This design was run with modified .lib files in place of the original ASAP7 PDK's. Gate delays, capacitances and power were changed (see the excerpt below), so these are not the results of the original ASAP7. The PDK's .lef, .gds and wire RC files are unchanged.

File: config.mk
export PLATFORM = asap7
export DESIGN_NAME = pe_out_collector
export DESIGN_NICKNAME = d
export VERILOG_FILES = /design/src/rtl/pe_out_collector.sv
export SDC_FILE = /design/constraint.sdc
export NUM_CORES = 1
export LEC_CHECK = 0
export BUFFER_PORTS_ARGS = -buffer_cell BUFx2_ASAP7_75t_R
export CORE_MARGIN = 1.2
export CORE_UTILIZATION = 60
export CORNER = WC
export CTS_BUF_LIST = BUFx4_ASAP7_75t_R BUFx8_ASAP7_75t_R
export CTS_CLUSTER_SIZE = 12
export DETAILED_ROUTE_END_ITERATION = 12
export PLACE_DENSITY = 0.89
export SYNTH_ARGS = -nofsm -noshare
export SYNTH_HDL_FRONTEND = slang
export SYNTH_SLANG_ARGS = --single-unit
export WC_NLDM_LIB_FILES = /design/modified/asap7sc7p5t_AO_RVT_SS_nldm_211120.lib /design/modified/asap7sc7p5t_INVBUF_RVT_SS_nldm_220122.lib /design/modified/asap7sc7p5t_OA_RVT_SS_nldm_211120.lib /design/modified/asap7sc7p5t_SIMPLE_RVT_SS_nldm_211120.lib /design/modified/asap7sc7p5t_SEQ_RVT_SS_nldm_220123.lib
File: constraint.sdc
# times in ps, capacitances in fF
create_clock -name clk -period 890 [get_ports clk]
set_input_delay 133.5 -clock clk [delete_from_list [all_inputs] [get_ports clk]]
set_output_delay 133.5 -clock clk [all_outputs]
set_load 5 [all_outputs]
File: src/rtl/pe_out_collector.sv
// Output collector for a row of PE accumulators. Each lane's result is captured, arbitrated
// lowest-index-first, requantised to 8 bits and queued in a FWFT FIFO. Optional macro
// PE_COLLECT_ROUND_EN selects round-half-up requantisation instead of truncation.
module pe_out_collector #(
    parameter int unsigned LANES = 4,
    parameter int unsigned DEPTH = 8,
    parameter int unsigned LW    = (LANES > 1) ? $clog2(LANES) : 1
) (
    input  logic                clk,
    input  logic                reset,
    input  logic [LANES-1:0]    in_done,
    input  logic [16*LANES-1:0] in_value,
    input  logic [15:0]         bias,
    input  logic [3:0]          shift,
    output logic                out_valid,
    input  logic                out_ready,
    output logic [7:0]          out_data,
    output logic [LW-1:0]       out_lane,
    output logic                ovf
);
    localparam int unsigned AW = $clog2(DEPTH);
    localparam int unsigned CW = AW + 1;

    // Per-lane capture state
    logic [LANES-1:0] arm_q;
    logic [LANES-1:0] pend_q, pend_d;
    logic [15:0]      hold_q [LANES];
    logic             ovf_q, ovf_d;

    // Arbiter
    logic             grant_vld;
    logic [LW-1:0]    grant_idx;
    logic [CW+1:0]    in_flight;
    logic             credit_ok;
    logic             issue;
    logic [LANES-1:0] issue_vec;

    // Requantisation pipeline
    logic signed [17:0] s1_sum_d;
    logic               s1_v_q;
    logic signed [17:0] s1_sum_q;
    logic [3:0]         s1_shift_q;
    logic [LW-1:0]      s1_lane_q;
    logic [18:0]        s2_ext;
    logic [18:0]        s2_shifted;
    logic [7:0]         s2_data_d;
    logic               s2_v_q;
    logic [7:0]         s2_data_q;
    logic [LW-1:0]      s2_lane_q;

    // Output FIFO
    logic [7:0]    mem_data [DEPTH];
    logic [LW-1:0] mem_lane [DEPTH];
    logic [AW-1:0] wr_ptr_q, rd_ptr_q;
    logic [CW-1:0] count_q;
    logic          push, pop;

    // in_value is only final one cycle after in_done, so done is delayed by one stage
    always_ff @(posedge clk) begin
        if (reset) begin
            arm_q <= '0;
        end else begin
            arm_q <= in_done;
        end
    end

    always_comb begin
        grant_vld = 1'b0;
        grant_idx = '0;
        for (int i = LANES - 1; i >= 0; i--) begin
            if (pend_q[i]) begin
                grant_vld = 1'b1;
                grant_idx = LW'(i);
            end
        end
    end

    // Credit covers everything that will eventually land in the FIFO, so it never overflows
    assign in_flight = {2'b00, count_q} + (CW+2)'(s1_v_q) + (CW+2)'(s2_v_q);
    assign credit_ok = in_flight < (CW+2)'(DEPTH);
    assign issue     = grant_vld & credit_ok;

    always_comb begin
        issue_vec = '0;
        if (issue) begin
            issue_vec[grant_idx] = 1'b1;
        end
    end

    always_comb begin
        pend_d = pend_q & ~issue_vec;
        ovf_d  = ovf_q;
        for (int i = 0; i < LANES; i++) begin
            if (arm_q[i]) begin
                if (pend_q[i] && !issue_vec[i]) begin
                    ovf_d = 1'b1;
                end else begin
                    pend_d[i] = 1'b1;
                end
            end
        end
    end

    always_ff @(posedge clk) begin
        if (reset) begin
            pend_q <= '0;
            ovf_q  <= 1'b0;
        end else begin
            pend_q <= pend_d;
            ovf_q  <= ovf_d;
        end
    end

    // A lane issued this cycle frees its holding register for the incoming value
    always_ff @(posedge clk) begin
        for (int i = 0; i < LANES; i++) begin
            if (arm_q[i] && (!pend_q[i] || issue_vec[i])) begin
                hold_q[i] <= in_value[16*i +: 16];
            end
        end
    end

    assign s1_sum_d = $signed({2'b00, hold_q[grant_idx]}) + $signed({{2{bias[15]}}, bias});

    always_ff @(posedge clk) begin
        if (reset) begin
            s1_v_q     <= 1'b0;
            s1_sum_q   <= '0;
            s1_shift_q <= '0;
            s1_lane_q  <= '0;
        end else begin
            s1_v_q <= issue;
            if (issue) begin
                s1_sum_q   <= s1_sum_d;
                s1_shift_q <= shift;
                s1_lane_q  <= grant_idx;
            end
        end
    end

    // Negative sums are forced to zero, so only the non-negative path needs shifting
    always_comb begin
        s2_ext = {s1_sum_q[17], s1_sum_q};
`ifdef PE_COLLECT_ROUND_EN
        if (s1_shift_q != 4'd0) begin
            s2_ext = s2_ext + (19'd1 << (s1_shift_q - 4'd1));
        end
`endif
        s2_shifted = s2_ext >> s1_shift_q;
        if (s1_sum_q[17]) begin
            s2_data_d = 8'd0;
        end else if (|s2_shifted[18:8]) begin
            s2_data_d = 8'hff;
        end else begin
            s2_data_d = s2_shifted[7:0];
        end
    end

    always_ff @(posedge clk) begin
        if (reset) begin
            s2_v_q    <= 1'b0;
            s2_data_q <= '0;
            s2_lane_q <= '0;
        end else begin
            s2_v_q <= s1_v_q;
            if (s1_v_q) begin
                s2_data_q <= s2_data_d;
                s2_lane_q <= s1_lane_q;
            end
        end
    end

    assign push = s2_v_q;
    assign pop  = out_valid & out_ready;

    always_ff @(posedge clk) begin
        if (push) begin
            mem_data[wr_ptr_q] <= s2_data_q;
            mem_lane[wr_ptr_q] <= s2_lane_q;
        end
    end

    always_ff @(posedge clk) begin
        if (reset) begin
            wr_ptr_q <= '0;
            rd_ptr_q <= '0;
            count_q  <= '0;
        end else begin
            if (push) begin
                wr_ptr_q <= wr_ptr_q + AW'(1);
            end
            if (pop) begin
                rd_ptr_q <= rd_ptr_q + AW'(1);
            end
            count_q <= count_q + CW'(push) - CW'(pop);
        end
    end

    assign out_valid = (count_q != '0);
    assign out_data  = out_valid ? mem_data[rd_ptr_q] : 8'd0;
    assign out_lane  = out_valid ? mem_lane[rd_ptr_q] : '0;
    assign ovf       = ovf_q;

endmodule

File: asap7_excerpts/config.mk
# Some lines of asap7/config.mk
# The design's config.mk overrides what is set with ?=.
export DONT_USE_CELLS          = *x1p*_ASAP7* *xp*_ASAP7*
export DONT_USE_CELLS          += SDF* ICG*
export IO_PLACER_H             ?= M4
export IO_PLACER_V             ?= M5
export MIN_ROUTING_LAYER       ?= M2
export MIN_CLK_ROUTING_LAYER   ?= M4
export MAX_ROUTING_LAYER       ?= M7
File: asap7_excerpts/tech.lef
# Some lines of asap7/lef/asap7_tech_1x_201209.lef
LAYER M2
  TYPE ROUTING ;
  DIRECTION HORIZONTAL ;
  WIDTH 0.018 ;
  PITCH 0.045 0.036 ;
END M2
LAYER M3
  TYPE ROUTING ;
  DIRECTION VERTICAL ;
  PITCH 0.036 ;
  WIDTH 0.018 ;
END M3
LAYER M4
  TYPE ROUTING ;
  DIRECTION HORIZONTAL ;
  PITCH 0.048 ;
  WIDTH 0.024 ;
END M4
LAYER M5
  TYPE ROUTING ;
  DIRECTION VERTICAL ;
  PITCH 0.048 ;
  WIDTH 0.024 ;
END M5
LAYER M6
  TYPE ROUTING ;
  DIRECTION HORIZONTAL ;
  PITCH 0.064 ;
  WIDTH 0.032 ;
END M6
LAYER M7
  TYPE ROUTING ;
  DIRECTION VERTICAL ;
  PITCH 0.064 ;
  WIDTH 0.032 ;
  TYPE ROUTING ;
  DIRECTION VERTICAL ;
END M7
# Some lines of asap7/lef/asap7sc7p5t_28_R_1x_220121a.lef
SITE asap7sc7p5t
  CLASS CORE ;
  SIZE 0.054 BY 0.270 ;
END asap7sc7p5t
File: asap7_excerpts/setRC.tcl
# Some lines of asap7/setRC.tcl
# kohm/um and fF/um, for estimates until the routed wires are extracted.
set_layer_rc -layer M2 -resistance 4.62311E-02 -capacitance 1.84542E-01
set_layer_rc -layer M3 -resistance 3.63251E-02 -capacitance 1.53955E-01
set_layer_rc -layer M4 -resistance 2.03083E-02 -capacitance 1.89434E-01
set_layer_rc -layer M5 -resistance 1.93005E-02 -capacitance 1.71593E-01
set_layer_rc -layer M6 -resistance 1.18619E-02 -capacitance 1.76146E-01
set_layer_rc -layer M7 -resistance 1.25311E-02 -capacitance 1.47030E-01
set_wire_rc -signal -resistance 3.23151E-02 -capacitance 1.73323E-01
set_wire_rc -clock -resistance 5.13971E-02 -capacitance 1.44549E-01
File: asap7_excerpts/modified/cells.lib
/* modified .lib (not the original values) */
/* Excerpt of the modified library that the flow read. Cells: for some kinds of gate, the type with
   the most total area after synthesis (run 1). Some cells of the worst setup path after layout (run
   1) are included. Some of that path's arcs have their delay table, with only the index points near
   the path's slews and loads. Of an arc's conditions, only those that set its delay on the path are
   kept. Further tables are examples, with their first few index points only. Units and nominal
   conditions, the same in each file, are given once. Other cells, attributes and tables are
   omitted. */
/* /design/modified/asap7sc7p5t_AO_RVT_SS_nldm_211120.lib (modified) */
library (asap7sc7p5t_AO_RVT_SS_nldm_211120) {
  delay_model : table_lookup;
  capacitive_load_unit (1,ff);
  leakage_power_unit : "1pW";
  time_unit : "1ps";
  voltage_unit : "1V";
  input_threshold_pct_fall : 50;
  input_threshold_pct_rise : 50;
  nom_voltage : 0.63;
  output_threshold_pct_fall : 50;
  output_threshold_pct_rise : 50;
  slew_lower_threshold_pct_fall : 10;
  slew_lower_threshold_pct_rise : 10;
  slew_upper_threshold_pct_fall : 90;
  slew_upper_threshold_pct_rise : 90;
  lu_table_template (delay_template_7x7_x1) {
    variable_1 : input_net_transition;
    variable_2 : total_output_net_capacitance;
  }
  cell (AOI21x1_ASAP7_75t_R) {
    area : 0.11664;
    leakage_power () {
      value : 1012.91;
    }
    pin (Y) {
      direction : output;
      function : "(!A1 * !B) + (!A2 * !B)";
      timing () {
        related_pin : "A1";
        timing_sense : negative_unate;
        timing_type : combinational;
        cell_rise (delay_template_7x7_x1) {
          index_1 ("5, 10");
          index_2 ("0.36, 0.72, 1.44");
          values ( \
            "13.9716, 16.8231, 22.3135", \
            "15.3507, 18.223, 23.7929" \
          );
        }
      }
    }
    pin (A1) {
      direction : input;
      capacitance : 1.08092;
    }
    pin (A2) {
      direction : input;
      capacitance : 0.92962;
    }
    pin (B) {
      direction : input;
      capacitance : 1.11967;
    }
  }
}
/* /design/modified/asap7sc7p5t_INVBUF_RVT_SS_nldm_220122.lib (modified) */
library (asap7sc7p5t_INVBUF_RVT_SS_nldm_211120) {
  lu_table_template (delay_template_7x7_x1) {
    variable_1 : input_net_transition;
    variable_2 : total_output_net_capacitance;
  }
  power_lut_template (power_template_7x7_x1) {
    variable_1 : input_transition_time;
    variable_2 : total_output_net_capacitance;
  }
  cell (BUFx2_ASAP7_75t_R) {
    area : 0.0729;
    leakage_power () {
      value : 1433.28;
    }
    pin (Y) {
      direction : output;
      function : "A";
      timing () {
        related_pin : "A";
        timing_sense : positive_unate;
        timing_type : combinational;
        cell_fall (delay_template_7x7_x1) {
          index_1 ("10, 20, 40");
          index_2 ("2.88, 5.76, 11.52");
          values ( \
            "37.0321, 45.6549, 61.4341", \
            "40.9916, 49.6028, 65.41", \
            "48.6636, 57.2406, 72.8838" \
          );
        }
      }
      internal_power () {
        related_pin : "A";
        rise_power (power_template_7x7_x1) {
          index_1 ("5, 10");
          index_2 ("1.44, 2.88, 5.76");
          values ( \
            "0.179384, 0.187554, 0.193948", \
            "0.176904, 0.1848, 0.191263" \
          );
        }
      }
    }
    pin (A) {
      direction : input;
      capacitance : 0.450785;
    }
  }
  cell (INVx1_ASAP7_75t_R) {
    area : 0.04374;
    leakage_power () {
      value : 678.872;
    }
    pin (Y) {
      direction : output;
      function : "!A";
      timing () {
        related_pin : "A";
        timing_sense : negative_unate;
        timing_type : combinational;
        cell_rise (delay_template_7x7_x1) {
          index_1 ("5, 10, 20");
          index_2 ("0.72, 1.44, 2.88");
          values ( \
            "15.3015, 22.5199, 36.7732", \
            "18.0265, 25.2947, 39.5643", \
            "23.4234, 30.8444, 45.146" \
          );
        }
      }
    }
    pin (A) {
      direction : input;
      capacitance : 0.706095;
    }
  }
}
/* /design/modified/asap7sc7p5t_OA_RVT_SS_nldm_211120.lib (modified) */
library (asap7sc7p5t_OA_RVT_SS_nldm_211120) {
  lu_table_template (delay_template_7x7_x1) {
    variable_1 : input_net_transition;
    variable_2 : total_output_net_capacitance;
  }
  cell (OA211x2_ASAP7_75t_R) {
    area : 0.11664;
    pin (Y) {
      direction : output;
      function : "(A1 * B * C) + (A2 * B * C)";
      timing () {
        related_pin : "C";
        timing_sense : positive_unate;
        timing_type : combinational;
        when : "(A1 * A2 * B)";
        cell_fall (delay_template_7x7_x1) {
          index_1 ("20, 40, 80");
          index_2 ("1.44, 2.88");
          values ( \
            "62.0635, 68.5443", \
            "69.709, 76.1535", \
            "85.2178, 91.581" \
          );
        }
      }
    }
    pin (A1) {
      direction : input;
      capacitance : 0.371065;
    }
    pin (A2) {
      direction : input;
      capacitance : 0.39475;
    }
    pin (B) {
      direction : input;
      capacitance : 0.299252;
    }
    pin (C) {
      direction : input;
      capacitance : 0.307628;
    }
  }
  cell (OA21x2_ASAP7_75t_R) {
    area : 0.10206;
    leakage_power () {
      value : 2296.03;
    }
    pin (Y) {
      direction : output;
      function : "(A1 * B) + (A2 * B)";
    }
    pin (A1) {
      direction : input;
      capacitance : 0.420664;
    }
    pin (A2) {
      direction : input;
      capacitance : 0.445198;
    }
    pin (B) {
      direction : input;
      capacitance : 0.435919;
    }
  }
}
/* /design/modified/asap7sc7p5t_SIMPLE_RVT_SS_nldm_211120.lib (modified) */
library (asap7sc7p5t_SIMPLE_RVT_SS_nldm_211120) {
  lu_table_template (delay_template_7x7_x1) {
    variable_1 : input_net_transition;
    variable_2 : total_output_net_capacitance;
  }
  power_lut_template (power_template_7x7_x1) {
    variable_1 : input_transition_time;
    variable_2 : total_output_net_capacitance;
  }
  cell (AND2x2_ASAP7_75t_R) {
    area : 0.08748;
    leakage_power () {
      value : 1377.66;
    }
    pin (Y) {
      direction : output;
      function : "(A * B)";
    }
    pin (A) {
      direction : input;
      capacitance : 0.536995;
    }
    pin (B) {
      direction : input;
      capacitance : 0.588466;
    }
  }
  cell (AND3x1_ASAP7_75t_R) {
    area : 0.08748;
    pin (Y) {
      direction : output;
      function : "(A * B * C)";
      timing () {
        related_pin : "B";
        timing_sense : positive_unate;
        timing_type : combinational;
        cell_fall (delay_template_7x7_x1) {
          index_1 ("20, 40");
          index_2 ("0.72, 1.44");
          values ( \
            "25.0924, 28.8693", \
            "30.9456, 34.8249" \
          );
        }
      }
    }
    pin (A) {
      direction : input;
      capacitance : 0.658402;
    }
    pin (B) {
      direction : input;
      capacitance : 0.61336;
    }
    pin (C) {
      direction : input;
      capacitance : 0.612412;
    }
  }
  cell (MAJx2_ASAP7_75t_R) {
    area : 0.13122;
    leakage_power () {
      value : 2287.05;
    }
    pin (Y) {
      direction : output;
      function : "(A * B) + (A * C) + (B * C)";
      timing () {
        related_pin : "A";
        timing_sense : positive_unate;
        timing_type : combinational;
        cell_rise (delay_template_7x7_x1) {
          index_1 ("5, 10, 20");
          index_2 ("1.44, 2.88");
          values ( \
            "28.8561, 34.2155", \
            "30.2442, 35.5887", \
            "33.1536, 38.4864" \
          );
        }
      }
    }
    pin (A) {
      direction : input;
      capacitance : 0.539204;
    }
    pin (B) {
      direction : input;
      capacitance : 1.01484;
    }
    pin (C) {
      direction : input;
      capacitance : 0.856142;
    }
  }
  cell (NAND2x1_ASAP7_75t_R) {
    area : 0.08748;
    leakage_power () {
      value : 754.726;
    }
    pin (Y) {
      direction : output;
      function : "(!A) + (!B)";
      timing () {
        related_pin : "B";
        timing_sense : negative_unate;
        timing_type : combinational;
        cell_fall (delay_template_7x7_x1) {
          index_1 ("80, 160");
          index_2 ("0.72, 1.44");
          values ( \
            "22.7833, 29.7636", \
            "28.6566, 38.4121" \
          );
        }
      }
      internal_power () {
        related_pin : "B";
        rise_power (power_template_7x7_x1) {
          index_1 ("5, 10");
          index_2 ("0.72, 1.44, 2.88");
          values ( \
            "0.247734, 0.255483, 0.26112", \
            "0.23756, 0.247262, 0.253982" \
          );
        }
      }
    }
    pin (A) {
      direction : input;
      capacitance : 0.887903;
    }
    pin (B) {
      direction : input;
      capacitance : 0.887466;
    }
  }
  cell (NOR2x1_ASAP7_75t_R) {
    area : 0.08748;
    leakage_power () {
      value : 622.164;
    }
    pin (Y) {
      direction : output;
      function : "(!A * !B)";
      timing () {
        related_pin : "A";
        timing_sense : negative_unate;
        timing_type : combinational;
        cell_rise (delay_template_7x7_x1) {
          index_1 ("5, 10");
          index_2 ("0.72, 1.44, 2.88");
          values ( \
            "14.2236, 18.9667, 28.3494", \
            "15.8883, 20.6666, 30.0879" \
          );
        }
      }
    }
    pin (A) {
      direction : input;
      capacitance : 0.770968;
    }
    pin (B) {
      direction : input;
      capacitance : 0.783636;
    }
  }
  cell (OR3x1_ASAP7_75t_R) {
    area : 0.08748;
    leakage_power () {
      value : 1189.72;
    }
    pin (Y) {
      direction : output;
      function : "(A) + (B) + (C)";
      timing () {
        related_pin : "C";
        timing_sense : positive_unate;
        timing_type : combinational;
        cell_fall (delay_template_7x7_x1) {
          index_1 ("20, 40, 80");
          index_2 ("0.72, 1.44");
          values ( \
            "59.2509, 66.3178", \
            "63.9507, 71.0092", \
            "71.5028, 78.8374" \
          );
        }
      }
    }
    pin (A) {
      direction : input;
      capacitance : 0.494261;
    }
    pin (B) {
      direction : input;
      capacitance : 0.459813;
    }
    pin (C) {
      direction : input;
      capacitance : 0.460282;
    }
  }
  cell (XNOR2x2_ASAP7_75t_R) {
    area : 0.16038;
    leakage_power () {
      value : 1508.78;
    }
    pin (Y) {
      direction : output;
      function : "(A * B) + (!A * !B)";
      timing () {
        related_pin : "A";
        timing_sense : positive_unate;
        timing_type : combinational;
        when : "B";
        cell_rise (delay_template_7x7_x1) {
          index_1 ("5, 10, 20");
          index_2 ("1.44, 2.88");
          values ( \
            "34.804, 41.2271", \
            "36.2484, 42.6737", \
            "39.0951, 45.5087" \
          );
        }
      }
    }
    pin (A) {
      direction : input;
      capacitance : 0.748819;
    }
    pin (B) {
      direction : input;
      capacitance : 0.712797;
    }
  }
}
/* /design/modified/asap7sc7p5t_SEQ_RVT_SS_nldm_220123.lib (modified) */
library (asap7sc7p5t_SEQ_RVT_SS_nldm_220123) {
  lu_table_template (delay_template_7x7) {
    variable_1 : input_net_transition;
    variable_2 : total_output_net_capacitance;
  }
  power_lut_template (passive_power_template_7x1) {
    variable_1 : input_transition_time;
  }
  cell (DFFHQNx1_ASAP7_75t_R) {
    area : 0.2916;
    leakage_power () {
      value : 2361.18;
    }
    pin (QN) {
      direction : output;
      function : "IQN";
    }
    pin (CLK) {
      direction : input;
      capacitance : 0.482369;
      internal_power () {
        when : "(!D * !QN)";
        fall_power (passive_power_template_7x1) {
          index_1 ("5, 10, 20");
          values ( \
            "0.699518, 0.696258, 0.689908" \
          );
        }
      }
    }
    pin (D) {
      direction : input;
      capacitance : 0.566704;
    }
    ff (IQN,IQNN) {
      clocked_on : "CLK";
      next_state : "!D";
    }
  }
  cell (DFFHQNx3_ASAP7_75t_R) {
    area : 0.32076;
    pin (QN) {
      direction : output;
      function : "IQN";
      timing () {
        related_pin : "CLK";
        timing_sense : non_unate;
        timing_type : rising_edge;
        cell_rise (delay_template_7x7) {
          index_1 ("10, 20, 40, 80");
          index_2 ("11.52, 23.04, 46.08, 92.16");
          values ( \
            "126.662, 156.477, 209.052, 309.619", \
            "130.39, 160.207, 212.783, 313.347", \
            "137.267, 167.079, 219.654, 320.221", \
            "147.818, 177.639, 230.214, 330.78" \
          );
        }
      }
    }
    pin (CLK) {
      direction : input;
      capacitance : 0.483272;
    }
    pin (D) {
      direction : input;
      capacitance : 0.567043;
    }
    ff (IQN,IQNN) {
      clocked_on : "CLK";
      next_state : "!D";
    }
  }
}
The following results are with the modified .lib, not the original.
== The excerpt's cells in the synthesized netlist (run 1) ==
{| class="wikitable"
|+ Cells by type
! cell !! count !! area of all instances (um^2)
|-
| DFFHQNx1 || 202 || 58.903
|-
| NAND2x1 || 156 || 13.647
|-
| BUFx2 || 170 || 12.393
|-
| OA21x2 || 120 || 12.247
|-
| OA211x2 || 74 || 8.631
|-
| AND2x2 || 90 || 7.873
|-
| AOI21x1 || 63 || 7.348
|-
| AND3x1 || 64 || 5.599
|-
| NOR2x1 || 60 || 5.249
|-
| INVx1 || 99 || 4.330
|-
| OR3x1 || 48 || 4.199
|-
| XNOR2x2 || 21 || 3.368
|-
| MAJx2 || 14 || 1.837
|-
| other types (36) || 203 || 24.290
|-
| total || 1,384 || 169.915
|}

== Slew, load and delay along the final worst setup path (run 1) ==
Extracted parasitics: loads include the wires, and delays are computed at the effective capacitance, not at the whole load.

* Path kind: reg-to-output
* Launch clock arrival: 152.9 ps

{| class="wikitable"
|+ Arcs
! cell !! arc !! edge in and out !! input wire delay (ps) !! slew at the input (ps) !! fanout !! load (fF) !! cell delay (ps) !! arrival at the output (ps)
|-
| DFFHQNx3 || CLK->QN || rise->rise || 0.0 || 23.7 || 45 || 34.95 || 186.2 || 339.1
|-
| BUFx6f || A->Y || rise->rise || 4.1 || 204.0 || 36 || 27.14 || 91.4 || 434.6
|-
| NAND2x1 || B->Y || rise->fall || 12.4 || 94.3 || 1 || 0.64 || 23.0 || 470.0
|-
| OA211x2 || C->Y || fall->fall || 0.1 || 27.1 || 1 || 0.53 || 60.7 || 530.7
|-
| OR3x1 || C->Y || fall->fall || 0.0 || 20.3 || 1 || 1.33 || 65.3 || 596.0
|-
| AND3x1 || B->Y || fall->fall || 0.2 || 35.5 || 1 || 0.48 || 28.3 || 624.5
|-
| BUFx2 || A->Y || fall->fall || 0.0 || 13.0 || 1 || 5.15 || 44.8 || 669.3
|}

* Data arrival time: 669.7 ps
* Required time: 756.5 ps
* Slack: 86.8 ps

The following results are with the modified .lib, not the original.
==> run_results.csv, run 1 <==
group,metric,value,unit
status,status,"completed",
timing,drv_slew,0,
cells_and_area,area_delta_synth_final,3.389,%
clock_network,cts_tree,"done",
detailed_routing,wl_per_cell,2.048,um
cells_and_area,finish.utilization,63.72,%
die,die-area,369.7,sq um
timing,finalCritPeriodShare,90.25,%
logic_synthesis,synth-compound-area-share,25.49,%
logic_synthesis,synth-seq-cells,202,
worst_setup_path,path_class,"register to primary output",
logic_synthesis,yosys_warnings,1,
placed_design,place_congestion,0.5552,
global_route,grt_start_max_net_pins,46,
job,max-cap-violations,0,
detailed_routing,firstDrtPassIters,4,
timing,worst_slew_pin_slew,251.5,ps
power,ir_drop,0.002305,V
power,p_per_area,6622,nW/um^2
power,p_leak,1554,nW
cells_and_area,stdcell_area,175.7,sq um
cells_and_area,fillCellCount,1350,
detailed_routing,vias_per_cell,7.424,
global_route,grt_pass1_vias,10275,
cells_and_area,insertedDiodeCount,0,
timing,max-slew-margin-rel,21.40,%
logic_synthesis,synth_top_area_cell,"DFFHQNx1",
detailed_routing,ant_nets,0,
logic_synthesis,syn_area,169.9,sq um
hold_path,worstHoldPathCells,3,
clock_network,clk_latency,154,ps
logic_synthesis,synth_xor_xnor_area_share,2.960,%
timing,hold_viol,0,
cells_and_area,ff_latch_area,58.93,sq um
worst_setup_path,critical_path_peak_fanout,45,
worst_setup_path,rrSetupSlack,97,ps
detailed_routing,postRouteWirelength,3060,um
detailed_routing,drt-initial-drc-count,259,
logic_synthesis,yosys.area_share.simple,24.22,%
timing,fin_tns_setup,0,ps
worst_setup_path,cp.required,757,ps
logic_synthesis,syn_nets,1477,
timing,fin_crit,803.2,ps
timing,holdWs,15.78,ps
logic_synthesis,synth_flop_cell,"DFFHQNx1",
cells_and_area,multi_input_area,91.75,sq um
placed_design,port_buffers,102,
worst_setup_path,r2r_cells,11,
clock_network,cts_root_buf,"BUFx4",
worst_setup_path,worst_setup_path_start_kind,"register",
cells_and_area,nNetsFinal,1443,
logic_synthesis,synth_area_leaders,"DFFHQNx1 (35%), NAND2x1 (8.0%), BUFx2 (7.3%)",
cells_and_area,drive_gt1_share,39.65,%
logic_synthesis,yosysMostFrequentCell,"DFFHQNx1",
detailed_routing,route.vias.total,11092,
global_route,grt_use_total,9.946,%
logic_synthesis,synth_comb_area_leader,"compound AO/OA/AOI/OAI gates",
hold_path,hold_class,"input port to register",
die,start_util,61.63,%
global_route,grt_pass1_wl,4908,um
logic_synthesis,ys_top_cells_by_count,"DFFHQNx1 (202), BUFx2 (170), NAND2x1 (156), OA21x2 (120), INVx1 (99)",
worst_setup_path,arrival,670,ps
clock_network,clockBufferDepth,3,
logic_synthesis,async_flop_share,0,%
placed_design,dpl_cell_area,167.8,sq um
die,chipHeight,19.23,um
clock_network,clkTransAtPathRegs,24,ps
logic_synthesis,seq_area_frac_synth,34.67,%
clock_network,postCtsSetupBuffers,0,
clock_network,cts_resized,0,
timing,finClkSkew,11.94,ps
worst_setup_path,critPathCaptureType,"primary output",
placed_design,dpl.hpwl,2280,um
die,design.core.area,275.7,sq um
die,num_rows,61,
timing,rsz0062_at_grt,"no",
logic_synthesis,yosys.area_share.adder,1.321,%
logic_synthesis,avgSynthCellArea,0.1228,sq um
clock_network,cts-buffers-inserted,28,
die,die_w,19.23,um
clock_network,cts.sink_count,202,
detailed_routing,drc,0,
timing,setup_viol,0,
timing,fmaxAchievable,1245,MHz
die,ios,103,
global_route,grt-ovfl-total,0,
logic_synthesis,ys_types,49,
logic_synthesis,synth_cells,1384,
logic_synthesis,yosysTopAreaCellShare,34.67,%
clock_network,cts_max_level,1,
==> cell usage in the layout, fill, tap and decap left out, types with 3 or more instances in the layout <==
master / synthesis / final
AND2x2: 90 / 90
AND3x1: 64 / 64
AO211x2: 3 / 3
AO21x1: 72 / 72
AO221x1: 6 / 6
AO221x2: 4 / 4
AO32x1: 5 / 5
AOI211x1: 10 / 10
AOI21x1: 63 / 63
AOI22x1: 4 / 4
BUFx2: 170 / 106
BUFx3: 5 / 15
BUFx4: 0 / 16
BUFx8: 1 / 33
DFFHQNx1: 202 / 201
INVx1: 99 / 98
INVx2: 0 / 3
MAJx2: 14 / 14
NAND2x1: 156 / 156
NOR2x1: 60 / 60
NOR3x1: 3 / 3
OA211x2: 74 / 74
OA21x2: 120 / 120
OA31x2: 4 / 4
OAI21x1: 13 / 13
OR2x2: 18 / 18
OR3x1: 48 / 48
OR4x1: 11 / 11
XNOR2x1: 4 / 4
XNOR2x2: 21 / 21
XOR2x2: 6 / 6
==> where the power goes <==
group / internal, mW / switching (mW) / total (mW) / leakage (nW)
logic: 0.287 / 0.160 / 0.448 / 996
clock network: 0.161 / 0.0765 / 0.238 / 106
registers: 0.433 / 0.0442 / 0.477 / 453
total: 0.881 / 0.281 / 1.16 / 1550
==> final timing paths <==
path / from / to
hold / removal: in_value[27] / hold_q[1][11]
hold reg to reg: mem_data[3][2] / mem_data[3][2]
setup / recovery: register / out_data[1]
setup reg to reg: pend_q[1] / s1_sum_q[16]
==> cell type report <==
| cell class | count | share of cell area [%] |
|---|---|---|
| flip-flops and latches | 202 | 33.55 |
| multi-input cells | 894 | 52.23 |
| clock inverters | 3 | 0.1162 |
| repair buffers | 122 | 5.229 |
| clock buffers | 49 | 4.216 |
| well taps | 122 | 2.025 |
| inverters | 102 | 2.639 |
==> per-stage QoR <==
stage / power [mW] / instances / setup slack, ps
6_report: 1.163 / 1494 / 86.77
5_1_grt: 1.193 / 1494 / 59.22
4_1_cts: 1.164 / 1490 / 88.61
2_1_floorplan: 0.9166 / 1384 / 134.2
3_5_place_dp: 0.9342 / 1438 / 105.0
3_3_place_gp: 0.9294 / 1438 / 122.5
==> state kept, by name (all words and copies together), names as in the netlist, named ones only <==
name	flops
arm_q	4
count_q	4
hold_q	64
mem_data	64
mem_lane	16
ovf	1
pend_q	4
push	1
rd_ptr_q	3
s1_lane_q	2
s1_shift_q	4
s1_sum_q	18
s1_v_q	1
s2_data_q	8
s2_lane_q	2
wr_ptr_q	3
==> metal layers <==
layer / routed length [um] / track usage [%]
M7: 0 / 0
M6: 0 / 0
M5: 89 / 2.026
M4: 319 / 2.738
M3: 1532 / 20.92
M2: 1118 / 22.60
==> worst max-delay path: stages, from the launching register on <==
cell,delay [ps]
DFFHQNx3,186
BUFx6f,91
NAND2x1,23
OA211x2,61
OR3x1,65
AND3x1,28
BUFx2,45
==> kinds of logic after synthesis <==
group                      Yosys count
AOI/OAI and AO/OA                  386
DFF                                202
adders and majority gates           16
buffers and inverters              288
and+or+nand+nor                    461
xor gates and xnor gates            31
==> what timing repair did <==
action,in CTS,in global routing
hold endpoints to repair,0,4
endpoints found under the setup margin,0,0
hold buffers,0,4
No activity file was read; power rests on OpenSTA's default activity.
==> inputs of run 2 (changes only) <==
- BUFFER_PORTS_ARGS: -buffer_cell BUFx2_ASAP7_75t_R -> -buffer_cell BUFx4_ASAP7_75t_R
- CTS_BUF_LIST: BUFx4_ASAP7_75t_R BUFx8_ASAP7_75t_R -> BUFx8_ASAP7_75t_R
The following results are with the modified .lib, not the original.
==> run 2 against run 1 <==
First-iteration DRC count fell by 17%. Via count rose by 1.6%. Sequential power barely moved. Flip-flop and latch count did not move. Register-to-register slack got worse by 12 ps. Largest cell class unchanged.
==> run_results.csv, run 2 (synthesis gave the netlist of run 1 again) <==
group,metric,value,unit
detailed_routing,route.vias.total,11274,
cells_and_area,area_delta_synth_final,4.934,%
die,design.core.area,275.7,sq um
worst_setup_path,r2r_end,"s1_sum_q[8]",
power,p_leak,1611,nW
placed_design,dpl.hpwl,2336,um
timing,rsz0062_at_grt,"no",
worst_setup_path,path_class,"register to register",
hold_path,worstHoldPathCells,2,
timing,setup_viol,0,
timing,hold_viol,0,
placed_design,placedCellCount,1439,
cells_and_area,fin_cells,1487,
timing,fin_crit,804.4,ps
job,max-cap-violations,0,
die,num_rows,61,
detailed_routing,drc,0,
global_route,grt_pass1_wl,5047,um
power,ir_drop,0.002590,V
cells_and_area,nNetsFinal,1440,
hold_path,hp-start,"in_done[3]",
global_route,grt_start_max_net_pins,45,
clock_network,cts_resized,0,
worst_setup_path,critPathCaptureType,"register",
timing,fin_tns_setup,0,ps
clock_network,cts_hold_buf,0,
clock_network,cts-buffers-inserted,28,
worst_setup_path,r2r_cells,11,
timing,drv_slew,0,
placed_design,place_congestion,0.5515,
timing,worst_slew_pin_slew,259.3,ps
clock_network,cts_root_buf,"BUFx8",
worst_setup_path,arrival,911,ps
timing,holdWs,44.14,ps
placed_design,port_buffers,102,
cells_and_area,mostFrequentLayoutCell,"DFFHQNx1",
detailed_routing,drt-initial-drc-count,214,
die,start_util,61.63,%
global_route,grt_pass1_vias,10626,
die,die-area,369.7,sq um
global_route,grt_use_total,10.27,%
clock_network,cts.sink_count,202,
timing,finalCritPeriodShare,90.38,%
clock_network,clkTransAtPathRegs,25,ps
clock_network,clk_latency,132,ps
cells_and_area,mostFrequentLayoutCells,"DFFHQNx1 (201), NAND2x1 (156), OA21x2 (120)",
clock_network,postCtsSetupBuffers,0,
worst_setup_path,critical_path_peak_fanout,13,
timing,fmaxAchievable,1243,MHz
cells_and_area,top_regs,"hold_q: 64 flops, mem_data: 64 flops, s1_sum_q: 18 flops",
detailed_routing,postRouteWirelength,3159,um
worst_setup_path,rrSetupSlack,86,ps
timing,finClkSkew,11.10,ps
clock_network,clockBufferDepth,3,
die,chipHeight,19.23,um
global_route,grt-ovfl-total,0,
cells_and_area,drive_gt1_share,39.05,%
die,ios,103,
cells_and_area,fillCellCount,1365,
power,p_per_area,6598,nW/um^2
worst_setup_path,worst_setup_path_start_kind,"register",
detailed_routing,firstDrtPassIters,4,
detailed_routing,ant_nets,0,
worst_setup_path,rr_startpoint,"pend_q[1]",
hold_path,hold_class,"input port to register",
hold_path,worstHoldEndpoint,"arm_q[3]",
detailed_routing,wl_per_cell,2.124,um
cells_and_area,insertedDiodeCount,0,
clock_network,cts_max_level,1,
die,die_w,19.23,um
detailed_routing,vias_per_cell,7.582,
power,power,1.176,mW
timing,max-slew-margin-rel,18.98,%
worst_setup_path,cp.required,997,ps
clock_network,cts_tree,"done",
status,status,"completed",
[run 2: per-stage QoR]
step	setup slack, ps	cell area (sq um)	util, %
final	85.62	178.3	64.67
after floorplan	134.2	169.9	-
after detailed placement	97.67	170.8	61.96
after global routing	68.01	178.3	64.67
after CTS	97.48	178.3	64.67
after global placement	121.2	170.8	61.96
[run 2: how the worst max path moves through the flow]
stage               startpoint      endpoint  slack, ps  depth (start not counted)
finish               pend_q[1]   s1_sum_q[8]         86                         11
floorplan            pend_q[3]   s1_sum_q[8]        134                         15
CTS                  pend_q[1]  s1_sum_q[14]         97                         11
global placement     pend_q[1]  s1_sum_q[14]        121                         11
detailed placement   pend_q[1]   s1_sum_q[8]         98                         11
global route         pend_q[1]   s1_sum_q[8]         68                         11
[run 2: cell type report]
type                            instances  area [sq um]  area share (%)
Sequential cell                       202         58.93           33.05
Clock inverter                          8        0.4666          0.2617
Tap cell                              122         3.558           1.995
Multi-Input combinational cell        894         91.75           51.46
Inverter                              102         4.636           2.600
Clock buffer                           40         6.998           3.925
Timing Repair Buffer                  119         11.96           6.705
[run 2: layer usage]
metal  vias to the layer above  wire length [um]  track usage (%)  share of wire [%]
M1                        4479                 -                -                  -
M2                        6086              1159            23.39                 37
M3                         634              1589            21.77                 50
M4                          75               321            2.472                 10
M5                           0                90            2.203                2.8
M6                           0                 0                0                  0
M7                           -                 0                0                  0
[run 2: worst max-delay path, cell delays in order, from the launching register on]
cell and delay (ps):
DFFHQNx1 149, AO21x2 102, AOI211x1 86, FAx1 85, INVx1 54, AOI22x1 39, AO31x2 46, OA31x2 52
OA31x2 47, XNOR2x2 58, NAND2x1 15, OA211x2 43
[run 2: power by group]
group          leakage (nW)  switching [mW]  internal [mW]  total [mW]
combinational          1050           0.162          0.300       0.463
clock                   106          0.0802          0.157       0.237
sequential              453          0.0431          0.433       0.476
==> inputs of run 3 (changes only) <==
==> constraint.sdc (replaced) <==
# times in ps, capacitances in fF
create_clock -name clk -period 890 [get_ports clk]
set_input_delay 44.5 -clock clk [delete_from_list [all_inputs] [get_ports clk]]
set_output_delay 44.5 -clock clk [all_outputs]
set_load 5 [all_outputs]
The following results are with the modified .lib, not the original.
==> run 3 against run 2 <==
Hold slack lost 37 ps. Final cell count up 9.4%. Via count rose by 4.9%. Global-route usage up 0.66 points. Power is 1.0% lower. Design area rose by 5.3%. Critical path type unchanged.
==> run_results.csv, run 3 (synthesis gave the netlist of run 1 again) <==
group,metric,value,unit
status,status,"completed",
die,ios,103,
clock_network,clk_latency,131,ps
placed_design,port_buffers,102,
global_route,grt_use_total,10.93,%
detailed_routing,m4_length,339,um
timing,fmaxAchievable,1267,MHz
worst_setup_path,critPathTopFamily,"compound AO/OA/AOI/OAI gates",
detailed_routing,vias_per_cell,7.272,
power,ir_drop,0.002538,V
power,power,1.164,mW
timing,hold_viol,0,
timing,finClkSkew,11.70,ps
detailed_routing,drc,0,
placed_design,pre_cts_slack,111.5,ps
timing,fin_crit,789.6,ps
timing,setup_viol,0,
timing,worst_slew_pin_slew,248.0,ps
worst_setup_path,cp_slowest_cell,"DFFHQNx1",
placed_design,place_congestion,0.5553,
detailed_routing,m3_length,1727,um
cells_and_area,mostFrequentLayoutCell,"DFFHQNx1",
job,max-cap-violations,0,
detailed_routing,wl_per_cell,2.058,um
worst_setup_path,critPathCaptureType,"register",
clock_network,cts_max_level,1,
clock_network,cts_root_buf,"BUFx8",
timing,fin_tns_setup,0,ps
die,num_rows,61,
placed_design,placedCellCount,1438,
power,p_leak,1697,nW
timing,max-slew-margin-rel,22.51,%
detailed_routing,drt-initial-drc-count,234,
die,chipHeight,19.23,um
hold_path,hold_class,"input port to register",
global_route,grt-ovfl-total,0,
worst_setup_path,arrival,893,ps
die,die_w,19.23,um
worst_setup_path,worst_setup_path_start_kind,"register",
detailed_routing,ant_nets,0,
cells_and_area,area_delta_synth_final,10.45,%
detailed_routing,postRouteWirelength,3349,um
detailed_routing,m2_length,1170,um
power,p_per_area,6205,nW/um^2
worst_setup_path,path_class,"register to register",
timing,rsz0062_at_grt,"no",
global_route,grt_pass1_wl,5384,um
die,design.core.area,275.7,sq um
cells_and_area,drive_gt1_share,44.25,%
clock_network,cts_tree,"done",
detailed_routing,top_layer,"M5",
timing,drv_slew,0,
die,die-area,369.7,sq um
clock_network,cts.sink_count,202,
placed_design,dpl.hpwl,2264,um
detailed_routing,route.vias.total,11832,
clock_network,clkTransAtPathRegs,24,ps
timing,finalCritPeriodShare,88.72,%
clock_network,cts_resized,0,
cells_and_area,insertedDiodeCount,0,
worst_setup_path,cp_cell_sequence,"AND2x4, AO21x2, AOI211x1, FAx1, INVx1, AOI22x1, AO31x2, OA31x2, OA31x2, XNOR2x2, NAND2x1, OA211x2",
worst_setup_path,crit_top_cell,"OA31x2",
cells_and_area,nNetsFinal,1579,
timing,timing.final.ws_setup,100.4,ps
worst_setup_path,cp.required,993,ps
global_route,grt_start_max_net_pins,52,
worst_setup_path,crit_path_max_incr_delay,127,ps
detailed_routing,firstDrtPassIters,4,
cells_and_area,fin_cells,1627,
global_route,grt_pass1_vias,11191,
cells_and_area,top_regs,"hold_q: 64 flops, mem_data: 64 flops, s1_sum_q: 18 flops",
die,start_util,61.63,%
worst_setup_path,critical_path_peak_fanout,13,
worst_setup_path,crit_buf_inv,1,
cells_and_area,mostFrequentLayoutCells,"DFFHQNx1 (201), NAND2x1 (156), BUFx2 (140)",
clock_network,clockBufferDepth,3,
clock_network,cts-buffers-inserted,28,
[run 3: repair_timing]
action | 4_1_cts | 5_1_grt
setup buffers | 0 | 0
hold buffers | 140 | 0
endpoints found under the hold margin | 78 | 0
[run 3: cell type report]
| class | count | area [sq um] |
|---|---|---|
| multi-input cells | 894 | 91.75 |
| fillers | 1276 | 88.03 |
| flip-flops and latches | 202 | 58.93 |
| repair buffers | 258 | 22.07 |
| clock buffers | 34 | 5.949 |
| inverters | 102 | 4.636 |
| well taps | 122 | 3.558 |
| clock inverters | 15 | 0.7727 |
[run 3: power by group]
group	internal, mW	switching [mW]
Clock	0.135	0.0798
Combinational	0.308	0.162
Sequential	0.433	0.0451
[run 3: worst reg2reg max path: stages, from the launching register on]
cell,delay [ps]
DFFHQNx1,127
AND2x4,44
AO21x2,73
AOI211x1,87
FAx1,80
INVx1,53
AOI22x1,38
AO31x2,45
OA31x2,52
OA31x2,47
XNOR2x2,58
NAND2x1,15
OA211x2,43
[run 3: per-layer routing]
layer | vias to the layer above | GRT usage (%)
M7 | - | 0
M6 | 0 | 0
M5 | 0 | 2.768
M4 | 99 | 2.716
M3 | 659 | 23.86
M2 | 6315 | 23.62
M1 | 4759 | -
[run 3: metrics by stage]
| stage | utilization (%) | hold slack [ps] | instance area, sq um |
|---|---|---|---|
| 2_1_floorplan | - | 52.59 | 169.9 |
| 3_5_place_dp | 61.93 | 84.79 | 170.7 |
| 6_report | 68.07 | 7.338 | 187.7 |
| 4_1_cts | 68.07 | 4.506 | 187.7 |
| 3_3_place_gp | 61.93 | 83.94 | 170.7 |
| 5_1_grt | 68.07 | 5.816 | 187.7 |
[run 3: final timing paths]
kind | to | start | depth (start not counted) | slack [ps]
worst min-delay path | register | out_ready | 4 | 7
worst min register to register | mem_data[3][5] | mem_data[3][5] | 1 | 85
worst max register to register | s1_sum_q[8] | pend_q[3] | 12 | 100
worst max-delay path | s1_sum_q[8] | pend_q[3] | 12 | 100
